<file path="src/rtl/cnt_ctrl.sv">
// Push-button control front-end for the 4-bit counter: synchronises and debounces
// run/pause and clear buttons, then produces a periodic en tick and a one-cycle clr pulse.

// One button lane: 2-flop synchroniser, stability-count debouncer, 0->1 edge detect.
module cnt_ctrl_btn #(
    parameter int DB_CYCLES = 4
) (
    input  logic clk,
    input  logic reset,
    input  logic btn,
    output logic rise
);
    localparam int CW = (DB_CYCLES > 1) ? $clog2(DB_CYCLES) : 1;
    localparam logic [CW-1:0] CNT_LAST = CW'(DB_CYCLES - 1);

    logic          s1;
    logic          s2;
    logic          level;
    logic [CW-1:0] cnt;
    logic          settle;

    // The debounced level flips on the edge that completes DB_CYCLES stable samples.
    assign settle = (s2 != level) && (cnt == CNT_LAST);
    assign rise   = settle && s2;

    always_ff @(posedge clk or posedge reset) begin
        if (reset) begin
            s1    <= 1'b0;
            s2    <= 1'b0;
            level <= 1'b0;
            cnt   <= '0;
        end else begin
            s1 <= btn;
            s2 <= s1;
            if (s2 == level) begin
                cnt <= '0;
            end else if (settle) begin
                level <= s2;
                cnt   <= '0;
            end else begin
                cnt <= cnt + 1'b1;
            end
        end
    end
endmodule

module cnt_ctrl #(
    parameter int DB_CYCLES = 4,
    parameter int DIV       = 10
) (
    input  logic clk,
    input  logic reset,
    input  logic btn_run,
    input  logic btn_clr,
    output logic en,
    output logic clr,
    output logic running
);
    localparam int DW = (DIV > 1) ? $clog2(DIV) : 1;
    localparam logic [DW-1:0] DIV_LAST = DW'(DIV - 1);

    logic          run_rise;
    logic          clr_rise;
    logic [DW-1:0] div;

    cnt_ctrl_btn #(.DB_CYCLES(DB_CYCLES)) u_run (
        .clk   (clk),
        .reset (reset),
        .btn   (btn_run),
        .rise  (run_rise)
    );

    cnt_ctrl_btn #(.DB_CYCLES(DB_CYCLES)) u_clr (
        .clk   (clk),
        .reset (reset),
        .btn   (btn_clr),
        .rise  (clr_rise)
    );

    always_ff @(posedge clk or posedge reset) begin
        if (reset) begin
            running <= 1'b0;
            en      <= 1'b0;
            clr     <= 1'b0;
            div     <= '0;
        end else begin
            if (run_rise) begin
                running <= ~running;
            end
            // A clear restarts the tick period and wins over a divider wrap.
            if (clr_rise) begin
                clr <= 1'b1;
                en  <= 1'b0;
                div <= '0;
            end else begin
                clr <= 1'b0;
                if (running) begin
                    en  <= (div == DIV_LAST);
                    div <= (div == DIV_LAST) ? '0 : div + 1'b1;
                end else begin
                    en <= 1'b0;
                end
            end
        end
    end
endmodule

</file>
<file path="config.mk">
export PLATFORM = ihp-sg13g2
export DESIGN_NAME = cnt_ctrl
export DESIGN_NICKNAME = d
export VERILOG_FILES = /design/src/rtl/cnt_ctrl.sv
export SDC_FILE = /design/constraint.sdc
export NUM_CORES = 1
export LEC_CHECK = 0
export ABC_AREA = 1
export BUFFER_PORTS_ARGS = -buffer_cell sg13g2_buf_2
export CORE_AREA = 24 24 87 90
export CTS_CLUSTER_DIAMETER = 200
export CTS_CLUSTER_SIZE = 6
export DETAILED_ROUTE_END_ITERATION = 10
export DIE_AREA = 0 0 111 114
export PLACE_DENSITY = 0.56
export SYNTH_ARGS = -nofsm -noshare
export SYNTH_HDL_FRONTEND = slang
export SYNTH_SLANG_ARGS = --single-unit
</file>
<file path="constraint.sdc">
create_clock -name clk -period 0.8 [get_ports clk]
set_clock_uncertainty 0.05 [all_clocks]
set_input_delay 0.24 -clock clk [delete_from_list [all_inputs] [get_ports clk]]
set_output_delay 0.24 -clock clk [all_outputs]
set_load 0.01 [all_outputs]
</file>
==> summary.md, run 1 <==
| Metric | Value |
|---|---|
| Hold WC Path Type | `input pin to flip-flop` |
| Clock Latency Late Sink | `~190 ps` |
| Total number of vias | `457` |
| Reg2Reg Setup Slack | `around 46 ps` |
| Ratio of cells with drive above 1 in the final layout | `31.2%` |
| 1st-iter DRT viols | `18` |
| Hold Vio Cnt, Final | `0` |
| CTS tree | `done` |
| Status | `finished, final reports clean` |
| Row cnt | `16` |
| Most frequent cell after synthesis | `dfrbpq_1` |
| Post-synthesis cell count | `71` |
| Final min period | `754 ps` |
| Top cell type's share of synthesized area | `between 60% and 70%` |
| Max-Cap Viols | `0` |
| Antenna violations before repair | `0` |
| Drt first pass iters | `4` |
| RSZ-0062 raised after global routing | `true` |
| Critical path peak fanout | `4` |
| Final setup fails | `0` |
| Number of global-route vias before repair | `463` |
| Total GRT Usage | `around 2.1%` |
| Power per standard cell area | `1650 nW/um2` |
| Post-DP Area | `1380 um2` |
| Layout fillers | `248` |
| Vias per inst | `approximately 4.9` |
| Post-Syn Nets | `75` |
| Seq/Total Area, Yosys | `65.3%` |
| DRT Wirelength | `1670 um` |
| Max FFs per register | `4` |
| Max-fanout violation count | `0` |
| Tap cells | `0` |
| First-pass GRT wire length | `2710 um` |
| Dpl hpwl | `1210 um` |
| Hold WS | `78.9 ps` |
| Synthesized area per cell | `18.0 um2` |
| Peak supply drop | `8070 uV` |
| Die W | `111 um` |
| Largest Register | `div` |
| CP Capture Type | `flip-flop` |
| H-tree levels | `2` |
| CTS clk-pin slew, worst paths | `60 ps` |
| Die Y | `114 um` |
| Final Instance Area | `1500 um2` |
| Yosys reg bits | `17` |
| Leak | `approximately 150 nW` |
| CP arrival | `770 ps` |
| Critical Path RT | `810 ps` |
| Antenna fix cells | `0` |
| Synth area leaders | `dfrbpq_1 (65%), nand2_1 (6.8%), nor2_1 (5.7%)` |
| Grt ovf | `0` |
| TritonCTS Buffers | `5` |
| F_max | `between 1000 and 1500 MHz` |
| DRC errors left | `0` |
| Synth Flop Type | `dfrbpq_1` |
| Area leader, netlist | `dfrbpq_1` |
| Starting Density | `33.5%` |
| Root Buffer | `buf_2` |
| Largest net degree at the start of global routing | `9` |
| Placer's final routability congestion estimate | `around 0.48` |
| Routed length per instance | `roughly 18 um` |
| Core Area | `3800 um2` |
| Port bufs | `6` |
| CTS Sinks | `17` |
| Post-synthesis cell area | `roughly 1300 um2` |
| Slew margin rel. | `94.7%` |
| Largest regs | `div x4, u_clr.cnt x2, u_run.cnt x2` |
| Io pins | `7` |
| Antenna-violating nets left | `0` |
| Layout area overhead | `17.8%` |
| Synth unique cells | `14` |
| Period utilization | `94.2%` |
| Syn. warnings | `1` |
| CTS Buffer Depth | `2` |
| Pins Over Slew Limit | `0` |
| Startpoint types | `flip-flop` |
| Final #Nets | `96` |
| CP Class | `flip-flop to flip-flop` |
| DIE AREA | `12700 um2` |
| Worst-Margin Slew | `132 ps` |
| Synth top cells by count | `dfrbpq_1 (17), nand2_1 (12), inv_1 (10), nor2_1 (10), o21ai_1 (4)` |
[power by group]
group	internal, mW	switching, mW	total [mW]
combinational	0.230	0.272	0.502
clock	0.135	0.185	0.320
sequential	1.53	0.132	1.66
[worst max-delay path: stages, from the launching register on]
cell and delay [ps]:
dfrbpq_2 190, buf_1 120, nand3_1 110, buf_1 90, a21oi_1 70
[logic make-up after synthesis]
family | after synthesis | share of synthesized area, %
and+or+nand+nor | 33 | 21.1
DFF | 17 | 65.3
buffers and inverters | 11 | 4.84
AOI/OAI and AO/OA | 6 | 4.27
xor gates and xnor gates | 4 | 4.55
[placed cells by master, fill, tap and decap left out, drive strengths merged]
cell type / n
xnor2: 3
buf: 19
o21ai: 4
nand2b: 1
a21oi: 2
nor3: 2
xor2: 1
nand2: 15
nor2: 12
inv: 14
nand3: 3
dfrbpq: 17
[what timing repair did]
| item | in CTS | in global routing |
|---|---|---|
| pin swaps | 0 | 5 |
| hold buffers | 0 | 0 |
| setup endpoints to repair | 1 | 6 |
| resized for setup | 1 | 9 |
| setup buffers | 1 | 5 |
[worst paths after layout]
| check | start | to | depth (start not counted) |
|---|---|---|---|
| min in group asynchronous | reset | u_run.s1 | 2 |
| worst max register to register | running | div[2] | 4 |
| worst max-delay path | running | div[2] | 4 |
| worst min register to register | u_clr.s1 | u_clr.s2 | 0 |
| worst min-delay path | btn_run | u_run.s1 | 1 |
| max in group asynchronous | reset | div[3] | 3 |
[through the flow]
step | total power [mW] | setup TNS (ps) | cells | setup WS [ps] | util (%)
global placement | 2.09 | 0 | 79 | 36.4 | 36.2
floorplan | 1.97 | 0 | 71 | 35.4 | -
detailed placement | 2.11 | 0 | 79 | 38.2 | 36.2
global route | 2.63 | -8.68 | 93 | -7.46 | 39.5
CTS | 2.44 | 0 | 88 | 7.06 | 38.1
finish | 2.49 | 0 | 93 | 46.3 | 39.5
[cell type report]
cell class / instances / area, um2 / area share (%)
Clock buffer: 5 / 45.4 / 3.02
Multi-Input combinational cell: 43 / 385 / 25.6
Inverter: 11 / 63.5 / 4.23
Sequential cell: 17 / 847 / 56.4
Clock inverter: 3 / 16.3 / 1.09
Timing Repair Buffer: 14 / 145 / 9.66
[routing by layer]
metal	global-route usage, %	wire, um
Metal5	0	0
Metal4	0	5
Metal3	3.72	757
Metal2	5.01	906
(Power assumes the default switching activity.)
==> run 2, diff against run 1 <==
--- a/config.mk
+++ b/config.mk
@@ -7,12 +7,13 @@
 export LEC_CHECK = 0
 export ABC_AREA = 1
 export BUFFER_PORTS_ARGS = -buffer_cell sg13g2_buf_2
+export CAP_MARGIN = 20
 export CORE_AREA = 24 24 87 90
 export CTS_CLUSTER_DIAMETER = 200
 export CTS_CLUSTER_SIZE = 6
 export DETAILED_ROUTE_END_ITERATION = 10
 export DIE_AREA = 0 0 111 114
-export PLACE_DENSITY = 0.56
+export PLACE_DENSITY = 0.54
 export SYNTH_ARGS = -nofsm -noshare
 export SYNTH_HDL_FRONTEND = slang
 export SYNTH_SLANG_ARGS = --single-unit
==> constraint.sdc (replaced) <==
create_clock -name clk -period 0.81 [get_ports clk]
set_clock_uncertainty 0.05 [all_clocks]
set_input_delay 0.243 -clock clk [delete_from_list [all_inputs] [get_ports clk]]
set_output_delay 0.243 -clock clk [all_outputs]
set_load 0.01 [all_outputs]
==> summary.md, run 2 (synthesis gave the netlist of run 1 again) <==
| Metric | Value |
|---|---|
| F_max | `1330 MHz` |
| Root Buffer | `buf_2` |
| H-tree levels | `2 (unchanged)` |
| Grt ovf | `0 (unchanged)` |
| Final Instance Area | `1450 um2 (-3.5%)` |
| Vias per inst | `5.13 (+4.4%)` |
| Critical Path RT | `520 ps (-290 ps)` |
| Antenna violations before repair | `0 (unchanged)` |
| Sw frac | `23.5% (-0.18 points)` |
| CTS Sinks | `17 (unchanged)` |
| Post-placement setup slack | `42.7 ps (+4.50 ps)` |
| Worst-Margin Slew | `109 ps (-23.3 ps)` |
| TritonCTS Buffers | `5 (unchanged)` |
| Drt first pass iters | `4 (unchanged)` |
| NetSw | `566 uW (-3.7%)` |
| Setup slack after layout | `58.2 ps (+12.0 ps)` |
| Startpoint types | `flip-flop` |
| Setup TNS | `0 ps (unchanged)` |
| Clk network pwr share | `13.4% (+0.5 points)` |
| CP Buf/Inv Count | `1 (-1)` |
| Largest Register | `div` |
| Layout fillers | `250 (+0.81%)` |
| Max-Cap Viols | `0 (unchanged)` |
| First-pass GRT wire length | `2730 um (+0.78%)` |
| Hold WC Path Type | `input pin to flip-flop` |
| Slew margin rel. | `95.6% (+0.93 points)` |
| Peak supply drop | `9540 uV (+18%)` |
| Row cnt | `16 (unchanged)` |
| CTS clk-pin slew, worst paths | `50 ps (about the same)` |
| Fin util | `38.1% (-1.4 points)` |
| CP Capture Type | `output port` |
| Routed length per instance | `18.0 um (about the same)` |
| Leak | `152 nW (+1.6%)` |
| Number of global-route vias before repair | `468 (+1.1%)` |
| Combinational share of power | `19.3% (-0.9 points)` |
| Layout Cells excl Fill | `91 (-2.2%)` |
| Io pins | `7 (unchanged)` |
| Core Area | `3800 um2 (unchanged)` |
| DRC errors left | `0 (unchanged)` |
| CP arrival | `460 ps (-310 ps)` |
| Ratio of cells with drive above 1 in the final layout | `27.5% (-3.7 points)` |
| CP Cell Sequence | `buf_2` |
| Tap cells | `0 (unchanged)` |
| Largest net degree at the start of global routing | `8 (-1)` |
| Total number of vias | `467 (+2.2%)` |
| RSZ-0062 raised after global routing | `true` |
| Status | `finished, final reports clean` |
| Final min period | `752 ps` |
| Die Y | `114 um (unchanged)` |
| Clock Latency Late Sink | `180 ps (about the same)` |
| Port bufs | `6 (unchanged)` |
| Max-fanout violation count | `0 (unchanged)` |
| Antenna fix cells | `0 (unchanged)` |
| CP peak stage delay | `200 ps (about the same)` |
| Total power draw | `2.41 mW (-3.0%)` |
| Total GRT Usage | `2.18% (+0.033 points)` |
| Antenna-violating nets left | `0 (unchanged)` |
| Hold WS | `90.3 ps (+11.4 ps)` |
| DP Cell Count | `81 (+2.5%)` |
| Period utilization | `between 90% and 100%` |
| CP Class | `flip-flop to output port` |
| Hold Vio Cnt, Final | `0 (unchanged)` |
| Power per standard cell area | `1660 nW/um2 (+0.51%)` |
| 1st-iter DRT viols | `26 (+8)` |
| DRT Wirelength | `1630 um (-2.1%)` |
| Crit path max-delay cell type | `dfrbpq_2` |
| Final setup fails | `0 (unchanged)` |
| Layout area overhead | `13.7%` |
| CTS tree | `done` |
| Dpl hpwl | `1220 um (+0.92%)` |
| Most common cell after layout, fill and taps aside | `buf_2` |
| Reg2Reg Setup Slack | `60 ps (about the same)` |
| Pins Over Slew Limit | `0 (unchanged)` |
| Commonest non-fill, non-tap cells in the layout | `buf_2 (13), inv_1 (12), nand2_1 (12), dfrbpq_1 (12), nor2_1 (10)` |
| Placer's final routability congestion estimate | `0.487 (+2.1%)` |
| Max FFs per register | `4 (unchanged)` |
| Largest regs | `div x4, u_clr.cnt x2, u_run.cnt x2` |
| Final #Nets | `94 (-2.1%)` |
| Sequential power share | `67.3% (+0.4 points)` |
| Int Power | `1.84 mW (-2.8%)` |
| Die W | `111 um (unchanged)` |
| Critical path peak fanout | `2 (-2)` |
| DIE AREA | `12700 um2 (unchanged)` |
| CP delay by family, top | `flip-flops` |
| Post-DP Area | `1360 um2 (-1.1%)` |
| CTS Buffer Depth | `2 (unchanged)` |
| Starting Density | `33.5% (unchanged)` |
## run 2: cell types whose count changed in the layout (fill, tap and decap cells not counted)
cell / before / now
buf_1: 6 / 4
nand2_1: 11 / 12
dfrbpq_1: 9 / 12
dfrbpq_2: 8 / 5
nand2_2: 4 / 3
buf_2: 11 / 13
buf_8: 2 / 0
## run 2: area by class of cell
| class | instances | area, um2 | area share, % |
|---|---|---|---|
| clock inverter | 3 | 16.3 | 1.13 |
| sequential | 17 | 842 | 58.1 |
| multi-input combinational | 43 | 381 | 26.3 |
| timing repair buffer | 12 | 102 | 7.01 |
| clock buffer | 5 | 45.4 | 3.13 |
| inverter | 11 | 63.5 | 4.38 |
## run 2: worst paths after layout
path,from,to,cells after the start
setup / recovery,running,running,1
hold / removal,btn_clr,u_clr.s1,1
setup reg to reg,u_clr.level,div[3],7
hold reg to reg,u_clr.s1,u_clr.s2,0
max in group asynchronous,reset,u_run.s1,3
min in group asynchronous,reset,div[3],3
## run 2: layer usage
layer   routed length (um)  GRT usage, %  vias to the layer above
Metal1                   -             -                      268
Metal2                 914          5.67                      199
Metal3                 719          3.35                        0
Metal4                   0             0                        0
Metal5                   0             0                        -
## run 2: timing repair
item / in CTS / in global routing
setup buffers: 1 / 1
gates resized for setup: 1 / 5
pin swaps: 0 / 3
setup endpoints to repair: 1 / 3
hold buffers: 0 / 0
## run 2: power by group through the flow
stage | registers (mW) | logic (mW) | clock network, mW
2_1_floorplan | 1.62 | 0.327 | 0
3_3_place_gp | 1.64 | 0.420 | 0
3_5_place_dp | 1.64 | 0.427 | 0
4_1_cts | 1.61 | 0.462 | 0.339
5_1_grt | 1.64 | 0.541 | 0.378
6_report | 1.62 | 0.465 | 0.323
==> run 3, diff against run 2 <==
--- a/config.mk
+++ b/config.mk
@@ -6,14 +6,15 @@
 export NUM_CORES = 1
 export LEC_CHECK = 0
 export ABC_AREA = 1
-export BUFFER_PORTS_ARGS = -buffer_cell sg13g2_buf_2
 export CAP_MARGIN = 20
 export CORE_AREA = 24 24 87 90
 export CTS_CLUSTER_DIAMETER = 200
 export CTS_CLUSTER_SIZE = 6
 export DETAILED_ROUTE_END_ITERATION = 10
 export DIE_AREA = 0 0 111 114
-export PLACE_DENSITY = 0.54
+export DONT_BUFFER_PORTS = 1
+export PLACE_DENSITY = 0.52
+export SETUP_SLACK_MARGIN = 0.1
 export SYNTH_ARGS = -nofsm -noshare
 export SYNTH_HDL_FRONTEND = slang
 export SYNTH_SLANG_ARGS = --single-unit
==> summary.md, run 3 (synthesis gave the netlist of run 1 again) <==
| Metric | Value |
|---|---|
| CTS tree | `done` |
| Root Buffer | `buf_2` |
| Max-fanout violation count | `0 (unchanged)` |
| Die W | `111 um (unchanged)` |
| Peak supply drop | `14900 uV (+56%)` |
| Io pins | `7 (unchanged)` |
| Clock Latency Late Sink | `180 ps (about the same)` |
| Critical path peak fanout | `2 (unchanged)` |
| Row cnt | `16 (unchanged)` |
| Layout Cells excl Fill | `96 (+5.5%)` |
| CP delay by family, top | `flip-flops` |
| Max-Cap Viols | `0 (unchanged)` |
| CP Cell Sequence | `buf_8` |
| Placer's final routability congestion estimate | `0.467 (-4.1%)` |
| Final setup fails | `0 (unchanged)` |
| Final min period | `767 ps (+15.3 ps)` |
| Total GRT Usage | `2.22% (+0.041 points)` |
| F_max | `1300 MHz (-2.0%)` |
| DRT Wirelength | `1770 um (+8.4%)` |
| DRC errors left | `0 (unchanged)` |
| Drt first pass iters | `4 (unchanged)` |
| Commonest non-fill, non-tap cells in the layout | `dfrbpq_2 (11), buf_1 (11), nand2_1 (10)` |
| Sequential power share | `63.6% (-3.7 points)` |
| CP peak stage delay | `210 ps (about the same)` |
| Number of global-route vias before repair | `517 (+10%)` |
| Crit path max-delay cell type | `dfrbpq_2` |
| CP Capture Type | `output port` |
| CP arrival | `470 ps (about the same)` |
| DIE AREA | `12700 um2 (unchanged)` |
| Core Area | `3800 um2 (unchanged)` |
| Layout area overhead | `23.3%` |
| CTS Sinks | `17 (unchanged)` |
| Dpl hpwl | `1190 um (-2.5%)` |
| CP Class | `flip-flop to output port` |
| Final #Nets | `99 (+5.3%)` |
| RSZ-0062 raised after global routing | `true` |
| Fin util | `41.4% (+3.2 points)` |
| Reg2Reg Setup Slack | `60 ps (about the same)` |
| Reg2Reg Depth | `5 (-2)` |
| 1st-iter DRT viols | `16 (-38%)` |
| Power per standard cell area | `1660 nW/um2 (-0.38%)` |
| Hold WS | `150 ps (+60.0 ps)` |
| CTS Buffer Depth | `2 (unchanged)` |
| Max FFs per register | `4 (unchanged)` |
| CTS clk-pin slew, worst paths | `60 ps (about the same)` |
| H-tree levels | `2 (unchanged)` |
| Starting Density | `33.5% (unchanged)` |
| Tap cells | `0 (unchanged)` |
| Status | `finished, final reports clean` |
| Antenna violations before repair | `0 (unchanged)` |
| Combinational share of power | `24.1% (+4.8 points)` |
| Worst-Margin Slew | `108 ps (-0.791 ps)` |
| RR Endpoint | `clr` |
| Total number of vias | `486 (+4.1%)` |
| Worst Hold Launch | `u_run.s1` |
| Vias per inst | `5.06 (-1.4%)` |
| TritonCTS Buffers | `5 (unchanged)` |
| Routed length per instance | `18.4 um (+2.7%)` |
| Clk network pwr share | `12.3% (-1.1 points)` |
| Period utilization | `94.7% (+1.9 points)` |
| Hold Vio Cnt, Final | `0 (unchanged)` |
| DP Cell Count | `74 (-8.6%)` |
| Antenna-violating nets left | `0 (unchanged)` |
| Slew margin rel. | `95.7% (about the same)` |
| Antenna fix cells | `0 (unchanged)` |
| Critical Path RT | `520 ps (about the same)` |
| Int Power | `1.98 mW (+7.5%)` |
| Hold WC Path Type | `flip-flop to flip-flop` |
| Die Y | `114 um (unchanged)` |
| Port bufs | `0 (-6)` |
| Cells on Worst Hold Path | `0 (-1)` |
| Largest regs | `div x4, u_clr.cnt x2, u_run.cnt x2` |
| Sw frac | `23.9% (+0.43 points)` |
| Largest net degree at the start of global routing | `9 (+1)` |
| Startpoint types | `flip-flop` |
| Pins Over Slew Limit | `0 (unchanged)` |
| Largest Register | `div` |
| Hold endpoint | `u_run.s2` |
| Grt ovf | `0 (unchanged)` |
| Ratio of cells with drive above 1 in the final layout | `36.5% (+9.0 points)` |
| CP Buf/Inv Count | `1 (unchanged)` |
| Leak | `148 nW (-2.5%)` |
| NetSw | `623 uW (+10%)` |
| First-pass GRT wire length | `2890 um (+6.1%)` |
| Reg2Reg Launch Point | `u_clr.cnt[1]` |
run 3: cell types whose count changed in the layout (fill, tap and decap cells not counted), moves of 3 or more:
cell	previous run	this run
buf_2	13	6
buf_1	4	11
inv_1	12	8
dfrbpq_2	5	11
buf_8	0	3
dfrbpq_1	12	6
inv_2	2	6
run 3: layout make-up:
class                      count  area, um2
fill                         233       2230
timing repair buffer          17        192
sequential                    17        853
clock buffer                   5       45.4
inverter                      11       70.8
clock inverter                 3       16.3
multi-input combinational     43        396
run 3: repair_timing:
action                                  4_1_cts  5_1_grt
pin swaps                                     4        3
endpoints found under the setup margin        7       10
hold endpoints to repair                      0        2
resized for setup                            14        9
hold buffers                                  0        2
setup buffers                                 9        3
run 3: stage by stage:
stage / cell area, um2 / total power, mW / setup slack [ps] / TNS [ps]
2_1_floorplan: 1280 / 1.94 / 113 / 0
3_3_place_gp: 1320 / 2.05 / 48.9 / 0
3_5_place_dp: 1320 / 2.06 / 24.8 / 0
4_1_cts: 1490 / 2.52 / 40.6 / 0
5_1_grt: 1570 / 2.78 / -16.1 / -25.8
6_report: 1570 / 2.61 / 42.9 / 0
run 3: metal layers:
| metal | share of wire (%) | wire, um | GRT usage (%) |
|---|---|---|---|
| Metal2 | 52 | 922 | 5.28 |
| Metal3 | 45 | 797 | 3.78 |
| Metal4 | 2.9 | 51 | 0 |
| Metal5 | 0 | 0 | 0 |
run 3: power groups by stage:
stage / Clock (mW) / Sequential (mW) / Combinational, mW
after floorplan: 0 / 1.62 / 0.327
final: 0.320 / 1.66 / 0.629
after global placement: 0 / 1.63 / 0.421
after CTS: 0.340 / 1.64 / 0.547
after global routing: 0.383 / 1.68 / 0.718
after detailed placement: 0 / 1.63 / 0.424
run 3: how the worst max path moves through the flow:
stage	startpoint	end	slack (ps)	cells after the start
after floorplan	u_clr.cnt[0]	div[3]	110	6
after global placement	u_clr.cnt[0]	div[3]	50	6
after detailed placement	u_clr.cnt[0]	div[3]	20	6
after CTS	running	running	40	1
after global routing	u_clr.level	div[3]	-20	7
final	running	running	40	1
